`src/rtl/alu_seq_ctrl_if.sv`:
```
// Command/response channel bundle for alu_seq_ctrl.
// master: the side issuing commands and consuming results.
// slave : the controller.
interface alu_seq_ctrl_if #(
  parameter int N = 16
);
  logic         cmd_valid;
  logic         cmd_ready;
  logic [2:0]   cmd_op;
  logic [N-1:0] cmd_a;
  logic [N-1:0] cmd_b;
  logic         rsp_valid;
  logic         rsp_ready;
  logic [N-1:0] rsp_data;
  logic         rsp_ovf;
  logic         rsp_err;

  modport master (
    output cmd_valid, cmd_op, cmd_a, cmd_b, rsp_ready,
    input  cmd_ready, rsp_valid, rsp_data, rsp_ovf, rsp_err
  );

  modport slave (
    input  cmd_valid, cmd_op, cmd_a, cmd_b, rsp_ready,
    output cmd_ready, rsp_valid, rsp_data, rsp_ovf, rsp_err
  );
endinterface

```
`src/rtl/alu_seq_ctrl.sv`:
```
// Command-side sequencer for the combinational N-bit ALU.
// Takes an opcode plus two operands, drives the ALU control/operand pins,
// captures FUNC/Ovflag and returns the result on a valid/ready channel.
//
// Optional feature macro: ALU_SEQ_CTRL_MUL_EN
//   defined   -> op 4 (MUL) runs as b repeated ALU ADD passes
//   undefined -> op 4 is reported as an illegal opcode
module alu_seq_ctrl #(
  parameter int N = 16
) (
  input  logic          clk,
  input  logic          rst,
  alu_seq_ctrl_if.slave bus,
  output logic [N-1:0]  alu_a,
  output logic [N-1:0]  alu_b,
  output logic [N-1:0]  alu_reg0,
  output logic [N-1:0]  alu_reg1,
  output logic          alu_f0,
  output logic          alu_f1,
  output logic          alu_ena,
  output logic          alu_enb,
  output logic          alu_inva,
  output logic          alu_inc,
  input  logic [N-1:0]  alu_func,
  input  logic          alu_ovflag
);

  localparam logic [2:0] OP_ADD = 3'd0;
  localparam logic [2:0] OP_OR  = 3'd1;
  localparam logic [2:0] OP_AND = 3'd2;
  localparam logic [2:0] OP_XOR = 3'd3;
`ifdef ALU_SEQ_CTRL_MUL_EN
  localparam logic [2:0] OP_MUL = 3'd4;
`endif

  // {F1,F0} function selects of the attached ALU
  localparam logic [1:0] FSEL_ADD = 2'b00;
  localparam logic [1:0] FSEL_OR  = 2'b01;
  localparam logic [1:0] FSEL_AND = 2'b10;
  localparam logic [1:0] FSEL_XOR = 2'b11;

`ifdef ALU_SEQ_CTRL_MUL_EN
  typedef enum logic [1:0] {
    IDLE = 2'd0,
    EXEC = 2'd1,
    MUL  = 2'd2,
    RESP = 2'd3
  } state_t;
`else
  typedef enum logic [1:0] {
    IDLE = 2'd0,
    EXEC = 2'd1,
    RESP = 2'd3
  } state_t;
`endif

  state_t       state_q, state_d;

  logic         rsp_valid_q, rsp_valid_d;
  logic [N-1:0] rsp_data_q,  rsp_data_d;
  logic         rsp_ovf_q,   rsp_ovf_d;
  logic         rsp_err_q,   rsp_err_d;

  // Registered ALU drive. During MUL the alu_a register is the running
  // accumulator: it is reloaded from FUNC every pass, so no separate copy
  // of the partial product is kept.
  logic [1:0]   fsel_q,   fsel_d;
  logic [N-1:0] pin_a_q,  pin_a_d;
  logic [N-1:0] pin_b_q,  pin_b_d;
  logic [N-1:0] pin_r1_q, pin_r1_d;

`ifdef ALU_SEQ_CTRL_MUL_EN
  logic [N-1:0] mul_a_q,  mul_a_d;
  logic [N-1:0] count_q,  count_d;
  logic         sticky_q, sticky_d;
`endif

  // Only IDLE takes commands; everything else ignores the command channel.
  assign bus.cmd_ready = (state_q == IDLE);

  assign bus.rsp_valid = rsp_valid_q;
  assign bus.rsp_data  = rsp_data_q;
  assign bus.rsp_ovf   = rsp_ovf_q;
  assign bus.rsp_err   = rsp_err_q;

  assign alu_f0   = fsel_q[0];
  assign alu_f1   = fsel_q[1];
  assign alu_a    = pin_a_q;
  assign alu_b    = pin_b_q;
  assign alu_reg1 = pin_r1_q;

  // Operand selection never needs REG0, input gating, inversion or carry-in.
  assign alu_reg0 = '0;
  assign alu_ena  = 1'b0;
  assign alu_enb  = 1'b0;
  assign alu_inva = 1'b0;
  assign alu_inc  = 1'b0;

  // Next-state and next-output decode; ALU pins default to 0 so they are only
  // non-zero in a cycle whose state is EXEC or MUL.
  always_comb begin
    state_d     = state_q;
    rsp_valid_d = rsp_valid_q;
    rsp_data_d  = rsp_data_q;
    rsp_ovf_d   = rsp_ovf_q;
    rsp_err_d   = rsp_err_q;
    fsel_d      = 2'b00;
    pin_a_d     = '0;
    pin_b_d     = '0;
    pin_r1_d    = '0;
`ifdef ALU_SEQ_CTRL_MUL_EN
    mul_a_d     = mul_a_q;
    count_d     = count_q;
    sticky_d    = sticky_q;
`endif

    case (state_q)
      IDLE: begin
        if (bus.cmd_valid) begin
          case (bus.cmd_op)
            OP_ADD: begin
              fsel_d  = FSEL_ADD;
              pin_a_d = bus.cmd_a;
              pin_b_d = bus.cmd_b;
              state_d = EXEC;
            end
            OP_OR: begin
              fsel_d  = FSEL_OR;
              pin_a_d = bus.cmd_a;
              pin_b_d = bus.cmd_b;
              state_d = EXEC;
            end
            OP_AND: begin
              fsel_d  = FSEL_AND;
              pin_a_d = bus.cmd_a;
              pin_b_d = bus.cmd_b;
              state_d = EXEC;
            end
            OP_XOR: begin
              // the ALU's XOR path takes its first operand from REG1
              fsel_d   = FSEL_XOR;
              pin_b_d  = bus.cmd_b;
              pin_r1_d = bus.cmd_a;
              state_d  = EXEC;
            end
`ifdef ALU_SEQ_CTRL_MUL_EN
            OP_MUL: begin
              if (bus.cmd_b != '0) begin
                // first pass: 0 + a
                mul_a_d  = bus.cmd_a;
                count_d  = bus.cmd_b;
                sticky_d = 1'b0;
                fsel_d   = FSEL_ADD;
                pin_a_d  = '0;
                pin_b_d  = bus.cmd_a;
                state_d  = MUL;
              end else begin
                // x*0 needs no ALU pass at all
                rsp_valid_d = 1'b1;
                rsp_data_d  = '0;
                rsp_ovf_d   = 1'b0;
                rsp_err_d   = 1'b0;
                state_d     = RESP;
              end
            end
`endif
            default: begin
              rsp_valid_d = 1'b1;
              rsp_data_d  = '0;
              rsp_ovf_d   = 1'b0;
              rsp_err_d   = 1'b1;
              state_d     = RESP;
            end
          endcase
        end
      end

      EXEC: begin
        rsp_valid_d = 1'b1;
        rsp_data_d  = alu_func;
        rsp_ovf_d   = alu_ovflag;
        rsp_err_d   = 1'b0;
        state_d     = RESP;
      end

`ifdef ALU_SEQ_CTRL_MUL_EN
      MUL: begin
        sticky_d = sticky_q | alu_ovflag;
        count_d  = count_q - N'(1);
        if (count_q == N'(1)) begin
          rsp_valid_d = 1'b1;
          rsp_data_d  = alu_func;
          rsp_ovf_d   = sticky_q | alu_ovflag;
          rsp_err_d   = 1'b0;
          state_d     = RESP;
        end else begin
          fsel_d  = FSEL_ADD;
          pin_a_d = alu_func;
          pin_b_d = mul_a_q;
        end
      end
`endif

      RESP: begin
        if (bus.rsp_ready) begin
          rsp_valid_d = 1'b0;
          state_d     = IDLE;
        end
      end

      default: begin
        state_d = IDLE;
      end
    endcase
  end

  // State register.
  always_ff @(posedge clk) begin
    if (rst) begin
      state_q <= IDLE;
    end else begin
      state_q <= state_d;
    end
  end

  // Response and ALU-drive registers; reset drops any in-flight command.
  always_ff @(posedge clk) begin
    if (rst) begin
      rsp_valid_q <= 1'b0;
      rsp_data_q  <= '0;
      rsp_ovf_q   <= 1'b0;
      rsp_err_q   <= 1'b0;
      fsel_q      <= 2'b00;
      pin_a_q     <= '0;
      pin_b_q     <= '0;
      pin_r1_q    <= '0;
    end else begin
      rsp_valid_q <= rsp_valid_d;
      rsp_data_q  <= rsp_data_d;
      rsp_ovf_q   <= rsp_ovf_d;
      rsp_err_q   <= rsp_err_d;
      fsel_q      <= fsel_d;
      pin_a_q     <= pin_a_d;
      pin_b_q     <= pin_b_d;
      pin_r1_q    <= pin_r1_d;
    end
  end

`ifdef ALU_SEQ_CTRL_MUL_EN
  // Multiplier iteration state: latched multiplicand, remaining passes and
  // sticky overflow.
  always_ff @(posedge clk) begin
    if (rst) begin
      mul_a_q  <= '0;
      count_q  <= '0;
      sticky_q <= 1'b0;
    end else begin
      mul_a_q  <= mul_a_d;
      count_q  <= count_d;
      sticky_q <= sticky_d;
    end
  end
`endif

endmodule

```
`src/flat_wrapper.sv`:
```
// flat-port wrapper written by rule: the top's interface ports become plain ports
module alu_seq_ctrl_flat 
#(
  parameter int N = 16
)
  (clk, rst, alu_a, alu_b, alu_reg0, alu_reg1, alu_f0, alu_f1, alu_ena, alu_enb, alu_inva, alu_inc, alu_func, alu_ovflag, bus_cmd_valid, bus_cmd_op, bus_cmd_a, bus_cmd_b, bus_rsp_ready, bus_cmd_ready, bus_rsp_valid, bus_rsp_data, bus_rsp_ovf, bus_rsp_err);
  alu_seq_ctrl_if #(.N(N)) bus_i ();
  input  logic clk;
  input  logic rst;
  output logic [N-1:0] alu_a;
  output logic [N-1:0] alu_b;
  output logic [N-1:0] alu_reg0;
  output logic [N-1:0] alu_reg1;
  output logic alu_f0;
  output logic alu_f1;
  output logic alu_ena;
  output logic alu_enb;
  output logic alu_inva;
  output logic alu_inc;
  input  logic [N-1:0] alu_func;
  input  logic alu_ovflag;
  input wire logic [$bits(bus_i.cmd_valid)-1:0] bus_cmd_valid;
  input wire logic [$bits(bus_i.cmd_op)-1:0] bus_cmd_op;
  input wire logic [$bits(bus_i.cmd_a)-1:0] bus_cmd_a;
  input wire logic [$bits(bus_i.cmd_b)-1:0] bus_cmd_b;
  input wire logic [$bits(bus_i.rsp_ready)-1:0] bus_rsp_ready;
  output wire logic [$bits(bus_i.cmd_ready)-1:0] bus_cmd_ready;
  output wire logic [$bits(bus_i.rsp_valid)-1:0] bus_rsp_valid;
  output wire logic [$bits(bus_i.rsp_data)-1:0] bus_rsp_data;
  output wire logic [$bits(bus_i.rsp_ovf)-1:0] bus_rsp_ovf;
  output wire logic [$bits(bus_i.rsp_err)-1:0] bus_rsp_err;
  assign bus_i.cmd_valid = bus_cmd_valid;
  assign bus_i.cmd_op = bus_cmd_op;
  assign bus_i.cmd_a = bus_cmd_a;
  assign bus_i.cmd_b = bus_cmd_b;
  assign bus_i.rsp_ready = bus_rsp_ready;
  assign bus_cmd_ready = bus_i.cmd_ready;
  assign bus_rsp_valid = bus_i.rsp_valid;
  assign bus_rsp_data = bus_i.rsp_data;
  assign bus_rsp_ovf = bus_i.rsp_ovf;
  assign bus_rsp_err = bus_i.rsp_err;
  alu_seq_ctrl #(.N(N)) u_core (.clk(clk), .rst(rst), .bus(bus_i), .alu_a(alu_a), .alu_b(alu_b), .alu_reg0(alu_reg0), .alu_reg1(alu_reg1), .alu_f0(alu_f0), .alu_f1(alu_f1), .alu_ena(alu_ena), .alu_enb(alu_enb), .alu_inva(alu_inva), .alu_inc(alu_inc), .alu_func(alu_func), .alu_ovflag(alu_ovflag));
endmodule
```
`config.mk`:
```
export PLATFORM = asap7
export DESIGN_NAME = alu_seq_ctrl_flat
export DESIGN_NICKNAME = d
export VERILOG_FILES = /design/src/rtl/alu_seq_ctrl_if.sv /design/src/rtl/alu_seq_ctrl.sv /design/src/flat_wrapper.sv
export SDC_FILE = /design/constraint.sdc
export NUM_CORES = 1
export LEC_CHECK = 0
export BUFFER_PORTS_ARGS = -buffer_cell BUFx2_ASAP7_75t_R
export CORE_MARGIN = 1.5
export CORE_UTILIZATION = 46
export CORNER = TC
export CTS_BUF_LIST = BUFx16f_ASAP7_75t_R
export DETAILED_ROUTE_END_ITERATION = 8
export MAX_ROUTING_LAYER = M5
export PLACE_DENSITY = 0.88
export RECOVER_POWER = 25
export SETUP_SLACK_MARGIN = 15.0
export SKIP_CTS_REPAIR_TIMING = 1
export SYNTH_ARGS = -nofsm -noshare
export SYNTH_HDL_FRONTEND = slang
export SYNTH_SLANG_ARGS = --single-unit
```
`constraint.sdc`:
```
# times in ps, capacitances in fF
create_clock -name clk -period 223 [get_ports clk]
set_clock_uncertainty 10 [all_clocks]
set_input_delay 44.6 -clock clk [delete_from_list [all_inputs] [get_ports clk]]
set_output_delay 44.6 -clock clk [all_outputs]
set_load 10 [all_outputs]
```
## Yosys cells after proc, flatten, opt, wreduce, memory -nomap -nowiden

Cells that the tools add are included.

| cells by class | value |
|---|---|
| equality and inequality tests | 8 |
| mux-type cells | 16 |
| bitwise gates (word level) | 5 |
| reduce and logical (&&, ||, !) cells | 13 |

Operators by type and width:

| cell | number |
|---|---|
| $mux W16 | 2 |
| $pmux W16 S2 | 1 |
| $reduce_or A4 Y1 | 4 |
| $pmux W2 S3 | 2 |
| $eq A3 B2 Y1 const B | 2 |
| $mux W2 | 3 |
| $ne A2 B2 Y1 const B | 3 |
| $reduce_or A3 Y1 | 2 |
| $mux W1 | 5 |
| $not A1 Y1 | 5 |
| $pmux W1 S2 | 2 |
| $reduce_and A4 Y1 | 1 |
| $eq A3 B1 Y1 const B | 1 |
| $logic_not A3 Y1 | 1 |
| $pmux W1 S3 | 1 |
| $reduce_and A3 Y1 | 1 |
| $reduce_bool A3 Y1 | 1 |
| $eq A2 B1 Y1 const B | 1 |
| $eq A2 B2 Y1 const B | 1 |
| $logic_not A2 Y1 | 1 |
| $reduce_and A2 Y1 | 1 |
| $reduce_bool A2 Y1 | 1 |

| storage, ports and cells | value |
|---|---|
| flip-flop bits (word level) | 71 |
| bits of input ports | 56 |
| output and inout port bits | 90 |
| logic and storage cells | 51 |

## Logic depth before layout (Yosys ltp)

Gate-level depths: netlist of run 1.

| logic depth | value |
|---|---|
| word-level depth | 5 |
| depth in mapped cells | 4 |
| mapped depth without buffers | 3 |

## Worst setup path before layout of run 1

Ideal clock, no wire load.

| timing | value |
|---|---|
| path kind | reg2reg |
| start point | register u_core.state_q[0] |
| end point | register u_core.pin_a_q[0], in the netlist u_core.alu_a[0] |
| setup time | 20.2 ps |
| data arrival time | 180.1 ps |
| data required time | 192.8 ps |
| setup slack | 12.7 ps |
| stages on the path, launching flop included | 4 |
| buffers on the path | 1 |
| period minus slack after synthesis | 210.3 ps |
| cells stage by stage | DFFHQNx1 -> AND5x2 -> BUFx6f -> AND3x2 |

| between the ends | value |
|---|---|
| word-level cells in the longest chain between the ends | 3 |

RTL lines:

| what | RTL line | source |
|---|---|---|
| from (decl) | alu_seq_ctrl.sv:57 | `state_t state_q, state_d;` |
| from (signal assigned) | alu_seq_ctrl.sv:222 | `state_q <= state_d;` |
| $logic_not A2 Y1 | alu_seq_ctrl.sv:117 | `case (state_q)` |
| $not A1 Y1 (no line) | - |  |
| $reduce_or A4 Y1 (no line) | - |  |
| to (signal assigned) | alu_seq_ctrl.sv:243 | `pin_a_q <= pin_a_d;` |
| to (decl) | alu_seq_ctrl.sv:68 | `logic [N-1:0] pin_a_q, pin_a_d;` |

Every way passes these cells.
A chain may end at the register's enable or synchronous reset.

## Final worst setup path of run 1

| timing | value |
|---|---|
| start point | register u_core.state_q[1] |
| end point | output bus_cmd_ready |

| between the ends | value |
|---|---|
| word-level cells in the longest chain between the ends | 1 |

RTL lines:

| what | RTL line | source |
|---|---|---|
| $logic_not A2 Y1 | alu_seq_ctrl.sv:79 | `assign bus.cmd_ready = (state_q == IDLE);` |
| to (decl) | flat_wrapper.sv:27 | `output wire logic [$bits(bus_i.cmd_ready)-1:0] bus_cmd_ready;` |

Every way passes these cells.

==> out/metrics.cfg, run 1 <==
[status]
status = finished clean

[global_routing]
grt_pass1_wl_um = 1178
first_global_vias = 2556
grt_use_total = 0.08925
grt-ovfl-total = 0
grt_max_degree = 21

[yosys]
synthCells = 260
synth_seq_cells = 71
synth.largest_area_cell = DFFHQNx1
syn_area_per_cell_um2 = 0.1363
ys_warn_count = 1
ys_seq_area_frac = 0.5844
yosys-top-cells-count = 71 x DFFHQNx1, 69 x INVx1, 32 x AND3x2
synthDistinctLibCells = 20
ys_dominant_reg_cell = DFFHQNx1
syn_area_um2 = 35.43
postSynth.asyncResetShare = 0
ys_top_cells_by_area = DFFHQNx1 58%, AND3x2 9.2%, INVx1 8.5%, AO32x1 5.6%, AND2x2 4.9%
synth_top_cell_area_share = 0.5844
yosysMostFrequentCell = DFFHQNx1

[detailed_routing]
ant_nets = 0
totalWireLength_um = 786
firstDrtPassIters = 3
wl_per_cell_um = 1.698
via_count = 2490
drt-initial-drc-count = 133
vias_per_cell = 5.378
drcViolationCount = 0

[critical_path]
critPathLaunchType = register
r2r_end = u_core.bus.rsp_data[9]
crit_type = register to output port
critPathMaxFanout = 3
arrival_ps = 166
critPathMaxStageDelay_ps = 52
slowest_stage = DFFHQNx1
worstRegToRegCells = 5
timing.rr.start = u_core.state_q[1]
endpoint_kind = output port
rrSetupSlack_ps = 13
crit_required_ps = 168
worstPathCellList = BUFx3, AND2x4, BUFx12f

[floorplan]
dieWidth_um = 11.78
dieArea_um2 = 138.7
start_util = 0.4687
rows = 32
die_height_um = 11.78
core_area_um2 = 75.58
io_pins = 146

[timing]
tightest_slew_ps = 60.59
fin_crit_sh = 0.9885
max_freq_mhz = 4536
maxSlewViolCount = 0
timing_hold_violations_final = 0
relSlewSlack = 0.8107
post-route-min-period_ps = 220.4
setup_viol = 0
rsz0062_at_grt = true

[clocking]
clkSinkCount = 71
cts_buffer_depth = 2
path_clk_slew_ps = 11
cts_tree = done
clk-insertion-delay-late_ps = 46
cts_root_buf = BUFx16f
cts_made_buffers = 9
htree_levels = 3

[cells_and_area]
syn_to_final_growth_pct = 40.08
antenna_cells = 0
instances_no_fill = 463
fin_area_um2 = 49.63
drive_above_1_share = 0.5388
nFillCells = 393
finalNetCount = 450

[place]
place_inst = 444
place_area_um2 = 45.33
dp_hpwl_um = 655.2
portBuffers = 125
globalplace.congestion = 0.6063

[pwr]
ir_drop_uv = 6035
power_mw = 1.021
p_leak_nw = 48.73
powerDensity_mw_per_mm2 = 20560

[hold_path]
hold_end = u_core.bus.rsp_valid
min_from = rst
holdPathStages = 2
hold_path.class = input port to register

[job]
max_cap_viol_count = 0

-- area by class of cell --
| class | instances | area [um^2] | area share |
|---|---|---|---|
| sequential | 71 | 20.72 | 0.4175 |
| timing repair buffer | 135 | 10.35 | 0.2086 |
| multi-input combinational | 84 | 8.879 | 0.1789 |
| inverter | 73 | 3.266 | 0.06580 |
| clock buffer | 9 | 2.887 | 0.05817 |
| tap | 64 | 1.866 | 0.03760 |
| tie | 20 | 0.8748 | 0.01763 |
| clock inverter | 7 | 0.7873 | 0.01586 |
-- where the power goes --
group | internal (mW) | total [mW] | switching, mW
clock | 0.291 | 0.464 | 0.173
combinational | 0.0478 | 0.152 | 0.104
sequential | 0.401 | 0.405 | 0.00431
total | 0.739 | 1.02 | 0.282
-- per-layer routing --
metal  wire length [um]  up-vias  GRT usage  part of all wire
M1                    -     1024          -                 -
M2                  257     1191     0.1212              0.33
M3                  336      203     0.1270              0.43
M4                  117       72    0.05324              0.15
M5                   75        0    0.03927             0.095
M6                    0        0          -                 0
M7                    0        -          -                 0
-- worst max-delay path, delay by kind of cell, from the launching register on --
family | cells | cell delay (ps)
and+or+nand+nor | 1 | 21
DFF | 1 | 52
buffers and inverters | 2 | 44
-- cell families after synthesis --
kind of cell,after synthesis,share of synthesized area
AND/OR/NAND/NOR,60,0.1704
AO/OA/AOI/OAI,24,0.07860
flip-flops,71,0.5844
buffers and inverters,104,0.1654
other,1,0.001235
-- metrics by stage --
stage / hold slack, ps / utilization / setup TNS [ps] / setup WS, ps
6_report: 3.149 / 0.6566 / 0 / 2.556
5_1_grt: 1.013 / 0.6566 / -2.977 / -2.977
4_1_cts: 3.506 / 0.6483 / -20.87 / -20.87
3_5_place_dp: 49.22 / 0.5997 / 0 / 7.346
3_3_place_gp: 48.34 / 0.5997 / 0 / 9.850
2_1_floorplan: 30.29 / - / 0 / 20.49
-- registers in the layout (all words and copies together), names as in the netlist, 2 cells and up --
| name | cells |
|---|---|
| u_core.alu_a | 16 |
| u_core.alu_b | 16 |
| u_core.alu_reg1 | 16 |
| u_core.bus.rsp_data | 16 |
| u_core.fsel_q | 2 |
| u_core.state_q | 2 |
-- worst max-delay path by stage --
stage                       from                 end  slack, ps  cells past startpoint
4_1_cts        u_core.state_q[1]       bus_cmd_ready        -21                      3
5_1_grt        u_core.state_q[1]       bus_cmd_ready         -3                      3
3_5_place_dp                 rst     u_core.alu_a[2]          7                      5
6_report       u_core.state_q[1]       bus_cmd_ready          3                      3
3_3_place_gp                 rst  u_core.alu_reg1[2]         10                      5
2_1_floorplan  u_core.state_q[0]     u_core.alu_a[0]         20                      3
-- placed cells by master (no fill, tap or decap), drive strengths merged, types with 3 or more instances in the layout --
master  netlist  routed
OA21          4       4
DFFHQN       71      71
AND3         35      35
AND2         20      20
AO32         17      17
NAND2         3       3
INV          73      79
TIELO         1      20
BUF          31     144
(Power assumes the default switching activity.)
==> inputs of run 2 (changes only) <==
Settings changed: GPL_TIMING_DRIVEN from default to 0.
Clock period 223 ps to 253 ps, I/O delays scaled along.
==> run 2 against run 1 <==
Count of clock-buffer cells in the layout rose by 1. Power fell by 9.7%. Clock power shrank 8.2%. Non-clock buffer count up 28. Cell count increased by 6.0%. Hold slack gained 6.2 ps. Flip-flop and latch count unchanged. Largest power group unchanged. Highest routed layer unchanged.
==> out/metrics.cfg, run 2 (synthesized netlist as in run 1, its figures left out) <==
[floorplan]
core_area_um2 = 75.58  ; unchanged
dieWidth_um = 11.78  ; unchanged
die_height_um = 11.78  ; unchanged
rows = 32  ; unchanged
start_util = 0.4687  ; unchanged
io_pins = 146  ; unchanged
dieArea_um2 = 138.7  ; unchanged

[detailed_routing]
drcViolationCount = 0  ; unchanged
drt-initial-drc-count = 85  ; was 133
via_count = 2581  ; was 2490
wl_per_cell_um = 1.627  ; was 1.698 um
firstDrtPassIters = 4  ; was 3
totalWireLength_um = 799  ; was 786 um
vias_per_cell = 5.257  ; was 5.378
ant_nets = 0  ; unchanged

[clocking]
cts_root_buf = BUFx16f  ; unchanged
cts_buffer_depth = 2  ; unchanged
path_clk_slew_ps = 10  ; was 11 ps
cts_made_buffers = 9  ; unchanged
htree_levels = 3  ; unchanged
cts_tree = done  ; unchanged
clkSinkCount = 71  ; unchanged
clk-insertion-delay-late_ps = 46  ; about the same

[global_routing]
grt_use_total = 0.08973  ; was 0.08925
grt_max_degree = 13  ; was 21
grt_pass1_wl_um = 1187  ; was 1178 um
grt-ovfl-total = 0  ; unchanged
first_global_vias = 2597  ; was 2556

[timing]
timing_hold_violations_final = 0  ; unchanged
post-route-min-period_ps = 232.2
tightest_slew_ps = 58.00  ; was 60.59 ps
setup_viol = 0  ; unchanged
max_freq_mhz = 4306
hold_ws_ps = 9.344  ; was 3.149 ps
relSlewSlack = 0.8188  ; was 0.8107
rsz0062_at_grt = false  ; was true
maxSlewViolCount = 0  ; unchanged
fin_ws_ps = 20.78  ; was 2.556 ps
fin_tns_setup_ps = 0  ; unchanged
fin_crit_sh = 0.9179

[place]
place_area_um2 = 47.24  ; was 45.33 um^2
portBuffers = 125  ; unchanged
dp_hpwl_um = 659.4  ; was 655.2 um
place_ws_ps = 29.97  ; was 7.346 ps
globalplace.congestion = 0.6117  ; was 0.6063

[critical_path]
crit_type = register to output port  ; unchanged
slowest_stage = DFFHQNx2  ; was DFFHQNx1
cp_top_family = flip-flops  ; unchanged
crit_required_ps = 192  ; was 168 ps
critPathLaunchType = register  ; unchanged
critPathMaxStageDelay_ps = 68  ; was 52 ps
endpoint_kind = output port  ; unchanged
worstPathCellList = AND2x2, BUFx3  ; was BUFx3, AND2x4, BUFx12f
arrival_ps = 172  ; was 166 ps
cp_num_buf_inv = 1  ; was 2
critPathMaxFanout = 5  ; was 3

[status]
status = finished clean  ; unchanged

[pwr]
ir_drop_uv = 6234  ; was 6035 uV
powerDensity_mw_per_mm2 = 17910  ; was 20560 mW/mm^2
p_leak_nw = 52.23  ; was 48.73 nW

[cells_and_area]
drive_above_1_share = 0.5691  ; was 0.5388
seqCellArea_um2 = 20.73  ; was 20.72 um^2
layout_common_cells = 151 x BUFx2, 71 x INVx1, 69 x DFFHQNx1  ; was 116 x BUFx2, 70 x INVx1, 70 x DFFHQNx1
multi_input_area_um2 = 8.821  ; was 8.879 um^2
finalNetCount = 478  ; was 450
fin_area_um2 = 51.45  ; was 49.63 um^2
nFillCells = 352  ; was 393
syn_to_final_growth_pct = 45.23  ; was 40.08%
mostFrequentLayoutCell = BUFx2  ; unchanged
antenna_cells = 0  ; unchanged

[hold_path]
hold_path.class = input port to register  ; unchanged

[job]
max_cap_viol_count = 0  ; unchanged

-- run 2: power breakdown --
group | switching (mW) | total [mW] | internal (mW) | leakage, nW
Combinational | 0.0928 | 0.138 | 0.0455 | 30.9
Clock | 0.148 | 0.426 | 0.278 | 5.53
Sequential | 0.00431 | 0.358 | 0.353 | 15.8
-- run 2: layer usage --
layer  up-vias  routed length, um  global-route usage
M7           -                  0                   -
M6           0                  0                   -
M5           0                 73             0.03957
M4          81                123             0.05354
M3         243                323              0.1188
M2        1177                279              0.1323
M1        1080                  -                   -
-- run 2: stage by stage --
stage / cells / power (mW) / util
2_1_floorplan: 279 / 0.4645 / -
3_5_place_dp: 468 / 0.4987 / 0.6250
3_3_place_gp: 468 / 0.4974 / 0.6250
6_report: 491 / 0.9216 / 0.6807
4_1_cts: 484 / 0.9193 / 0.6728
5_1_grt: 491 / 0.9397 / 0.6807
-- run 2: cell type report --
cell class,count,area share
tie,20,0.01700
sequential,71,0.4029
clock buffer,10,0.06234
inverter,73,0.06319
timing repair buffer,132,0.1887
tap,64,0.03627
multi-input combinational,84,0.1714
buffer,31,0.05016
clock inverter,6,0.007934
-- run 2: path summary, 6_finish.rpt --
path | slack [ps] | cells past startpoint | from | end
setup reg to reg | 21 | 5 | u_core.state_q[0] | u_core.bus.rsp_data[5]
hold / removal | 9 | 2 | rst | u_core.bus.rsp_valid
hold reg to reg | 50 | 1 | u_core.bus.rsp_valid | u_core.bus.rsp_valid
setup / recovery | 21 | 2 | u_core.state_q[0] | bus_cmd_ready
==> inputs of run 3 (changes only) <==
Settings changed: ABC_AREA from default to 1, CORE_UTILIZATION 46 to 48, PLACE_DENSITY 0.88 to default, PLACE_DENSITY_LB_ADDON from default to 0.12.
==> run 3 against run 2 <==
Core utilization rose by 1.2 points. Count of clock-buffer cells in the layout fell by 1. Hold slack improved by 1.3 ps. Sequential power barely moved. Cell count rose by 14%. Register-to-register slack got worse by 2 ps. First-iteration DRC count fell by 32%. Die area rose by 8.3%. Critical path depth rose by 3. Clock power fell by 4%.
==> out/metrics.cfg, run 3 <==
[critical_path]
crit_required_ps = 273  ; was 192 ps
worstRegToRegCells = 5  ; unchanged
critPathMaxFanout = 10  ; was 5
r2r_end = u_core.bus.rsp_data[9]  ; was u_core.bus.rsp_data[5]
critPathLaunchType = register  ; unchanged
cp_num_buf_inv = 3  ; was 1
crit_type = register to register  ; was register to output port
timing.rr.start = u_core.state_q[1]  ; was u_core.state_q[0]
worstPathCellList = BUFx2, INVx1, BUFx3, OR3x1, AOI21x1  ; was AND2x2, BUFx3
slowest_stage = DFFHQNx2  ; unchanged
startpoint = u_core.state_q[1]  ; was u_core.state_q[0]
endpoint_kind = register  ; was output port
cp_top_family = buffers and inverters  ; was flip-flops
rrSetupSlack_ps = 20  ; was 21 ps
critPathMaxStageDelay_ps = 63  ; was 68 ps
arrival_ps = 253  ; was 172 ps

[timing]
maxSlewViolCount = 0  ; unchanged
post-route-min-period_ps = 233.3  ; was 232.2 ps
max_freq_mhz = 4285  ; was 4306 MHz
relSlewSlack = 0.7949  ; was 0.8188
fin_crit_sh = 0.9223  ; was 0.9179
fin_ws_ps = 19.65  ; was 20.78 ps
timing_hold_violations_final = 0  ; unchanged
fin_tns_setup_ps = 0  ; unchanged
setup_viol = 0  ; unchanged
tightest_slew_ps = 65.62  ; was 58.00 ps
rsz0062_at_grt = true  ; was false

[yosys]
ys_dominant_reg_cell = DFFHQNx1  ; unchanged
synthDistinctLibCells = 20  ; unchanged
yosysMostFrequentCell = INVx1  ; was DFFHQNx1
syn_area_per_cell_um2 = 0.1243  ; was 0.1363 um^2
ys_warn_count = 1  ; unchanged
synth_seq_cells = 71  ; unchanged
synth_top_cell_area_share = 0.5034  ; was 0.5844
synthCells = 331  ; was 260
syn_area_um2 = 41.13  ; was 35.43 um^2
synth.largest_area_cell = DFFHQNx1  ; unchanged
postSynth.asyncResetShare = 0  ; unchanged
yosys-top-cells-count = 106 x INVx1, 71 x DFFHQNx1, 28 x BUFx2  ; was 71 x DFFHQNx1, 69 x INVx1, 32 x AND3x2
ys_seq_area_frac = 0.5034  ; was 0.5844
ys_top_cells_by_area = DFFHQNx1 50%, INVx1 11%, AOI21x1 6.0%, OAI21x1 5.1%, BUFx2 5.0%  ; was DFFHQNx1 58%, AND3x2 9.2%, INVx1 8.5%, AO32x1 5.6%, AND2x2 4.9%

[pwr]
ir_drop_uv = 5898  ; was 6234 uV
powerDensity_mw_per_mm2 = 16290  ; was 17910 mW/mm^2
p_leak_nw = 53.21  ; was 52.23 nW

[status]
status = finished clean  ; unchanged

[clocking]
clk-insertion-delay-late_ps = 47  ; was 46 ps
clkSinkCount = 71  ; unchanged
cts_buffer_depth = 2  ; unchanged
path_clk_slew_ps = 11  ; was 10 ps
cts_made_buffers = 9  ; unchanged
cts_tree = done  ; unchanged
cts_root_buf = BUFx16f  ; unchanged
htree_levels = 3  ; unchanged

[cells_and_area]
nFillCells = 475  ; was 352
instances_no_fill = 560  ; was 491
syn_to_final_growth_pct = 38.50  ; was 45.23%
layout_common_cells = 151 x BUFx2, 106 x INVx1, 70 x DFFHQNx1  ; was 151 x BUFx2, 71 x INVx1, 69 x DFFHQNx1
seqCellArea_um2 = 20.72  ; was 20.73 um^2
drive_above_1_share = 0.3968  ; was 0.5691
finalNetCount = 545  ; was 478
multi_input_area_um2 = 12.63  ; was 8.821 um^2
mostFrequentLayoutCell = BUFx2  ; unchanged
antenna_cells = 0  ; unchanged

[global_routing]
first_global_vias = 2889  ; was 2597
grt_pass1_wl_um = 1289  ; was 1187 um
grt_use_total = 0.08860  ; was 0.08973
grt-ovfl-total = 0  ; unchanged
grt_max_degree = 14  ; was 13

[place]
portBuffers = 124  ; was 125
place_inst = 540  ; was 468
globalplace.congestion = 0.5351  ; was 0.6117
dp_hpwl_um = 685.3  ; was 659.4 um
place_ws_ps = 11.35  ; was 29.97 ps

[hold_path]
hold_end = u_core.alu_b[7]  ; was u_core.bus.rsp_valid
min_from = bus_cmd_b[7]  ; was rst
hold_path.class = input port to register  ; unchanged
holdPathStages = 2  ; unchanged

[floorplan]
start_util = 0.4999  ; was 0.4687
dieArea_um2 = 150.2  ; was 138.7 um^2
die_height_um = 12.26  ; was 11.78 um
io_pins = 146  ; unchanged
rows = 33  ; was 32
core_area_um2 = 82.27  ; was 75.58 um^2
dieWidth_um = 12.26  ; was 11.78 um

[detailed_routing]
totalWireLength_um = 818  ; was 799 um
firstDrtPassIters = 3  ; was 4
via_count = 2832  ; was 2581
wl_per_cell_um = 1.461  ; was 1.627 um
drcViolationCount = 0  ; unchanged
ant_nets = 0  ; unchanged
drt-initial-drc-count = 58  ; was 85
vias_per_cell = 5.057  ; was 5.257

[job]
max_cap_viol_count = 0  ; unchanged

==> run 3: cell types whose count changed after synthesis, moves of 16 or more <==
cell / before / now
AND3x1: 2 / 18
AND3x2: 32 / 0
INVx1: 69 / 106
OR3x1: 0 / 18
OAI21x1: 0 / 18
AND2x2: 20 / 1
AO32x1: 17 / 0
NOR2x1: 1 / 22
AOI21x1: 0 / 21
==> run 3: report_power, final <==
part	switching (mW)	internal [mW]	total, mW
clock	0.153	0.255	0.408
combinational	0.114	0.0495	0.163
sequential	0.00417	0.352	0.357
==> run 3: worst register-to-register path: cells and delay by family, from the launching register on <==
| kind | cells | stage delay, ps |
|---|---|---|
| AOI/OAI and AO/OA | 1 | 13 |
| DFF | 1 | 63 |
| and+or+nand+nor | 1 | 35 |
| buffers and inverters | 3 | 96 |
==> run 3: per-stage QoR <==
step	power [mW]	hold WS (ps)	util	area (um^2)
floorplan	0.4917	41.37	-	41.96
global placement	0.5250	43.04	0.6433	52.93
detailed placement	0.5257	43.14	0.6433	52.93
CTS	0.9287	9.270	0.6878	56.59
global route	0.9505	9.243	0.6924	56.96
finish	0.9279	10.60	0.6924	56.96
==> run 3: kinds of logic (layout without fill, tap and decap cells) <==
logic type | after synthesis | after routing | synth area share
other | 1 | 20 | 0.001063
buffers and inverters | 141 | 285 | 0.1872
and+or+nand+nor | 76 | 76 | 0.1914
AOI/OAI and AO/OA | 42 | 42 | 0.1170
DFF | 71 | 71 | 0.5034
==> run 3: metal layers <==
metal	track usage	vias up	wire [um]
M7	-	-	0
M6	-	0	0
M5	0.04765	0	93
M4	0.04282	87	105
M3	0.1231	186	336
M2	0.1249	1331	282
M1	-	1228	-
==> run 3: worst max path at each step <==
stage                                         to  slack [ps]  depth (start not counted)
after global routing      u_core.bus.rsp_data[9]          12                          5
after CTS                          bus_cmd_ready          -5                          3
after floorplan           u_core.bus.rsp_data[1]          28                          5
final                     u_core.bus.rsp_data[9]          20                          5
after global placement    u_core.bus.rsp_data[4]          14                          4
after detailed placement  u_core.bus.rsp_data[9]          11                          4
==> run 3: area by class of cell <==
cell class | instances | area share
plain buffers | 34 | 0.05324
well taps | 66 | 0.03379
inverters | 107 | 0.08242
multi-input cells | 118 | 0.2217
clock buffers | 9 | 0.05068
tie cells | 20 | 0.01536
repair buffers | 128 | 0.1656
clock inverters | 7 | 0.01357
flip-flops and latches | 71 | 0.3637
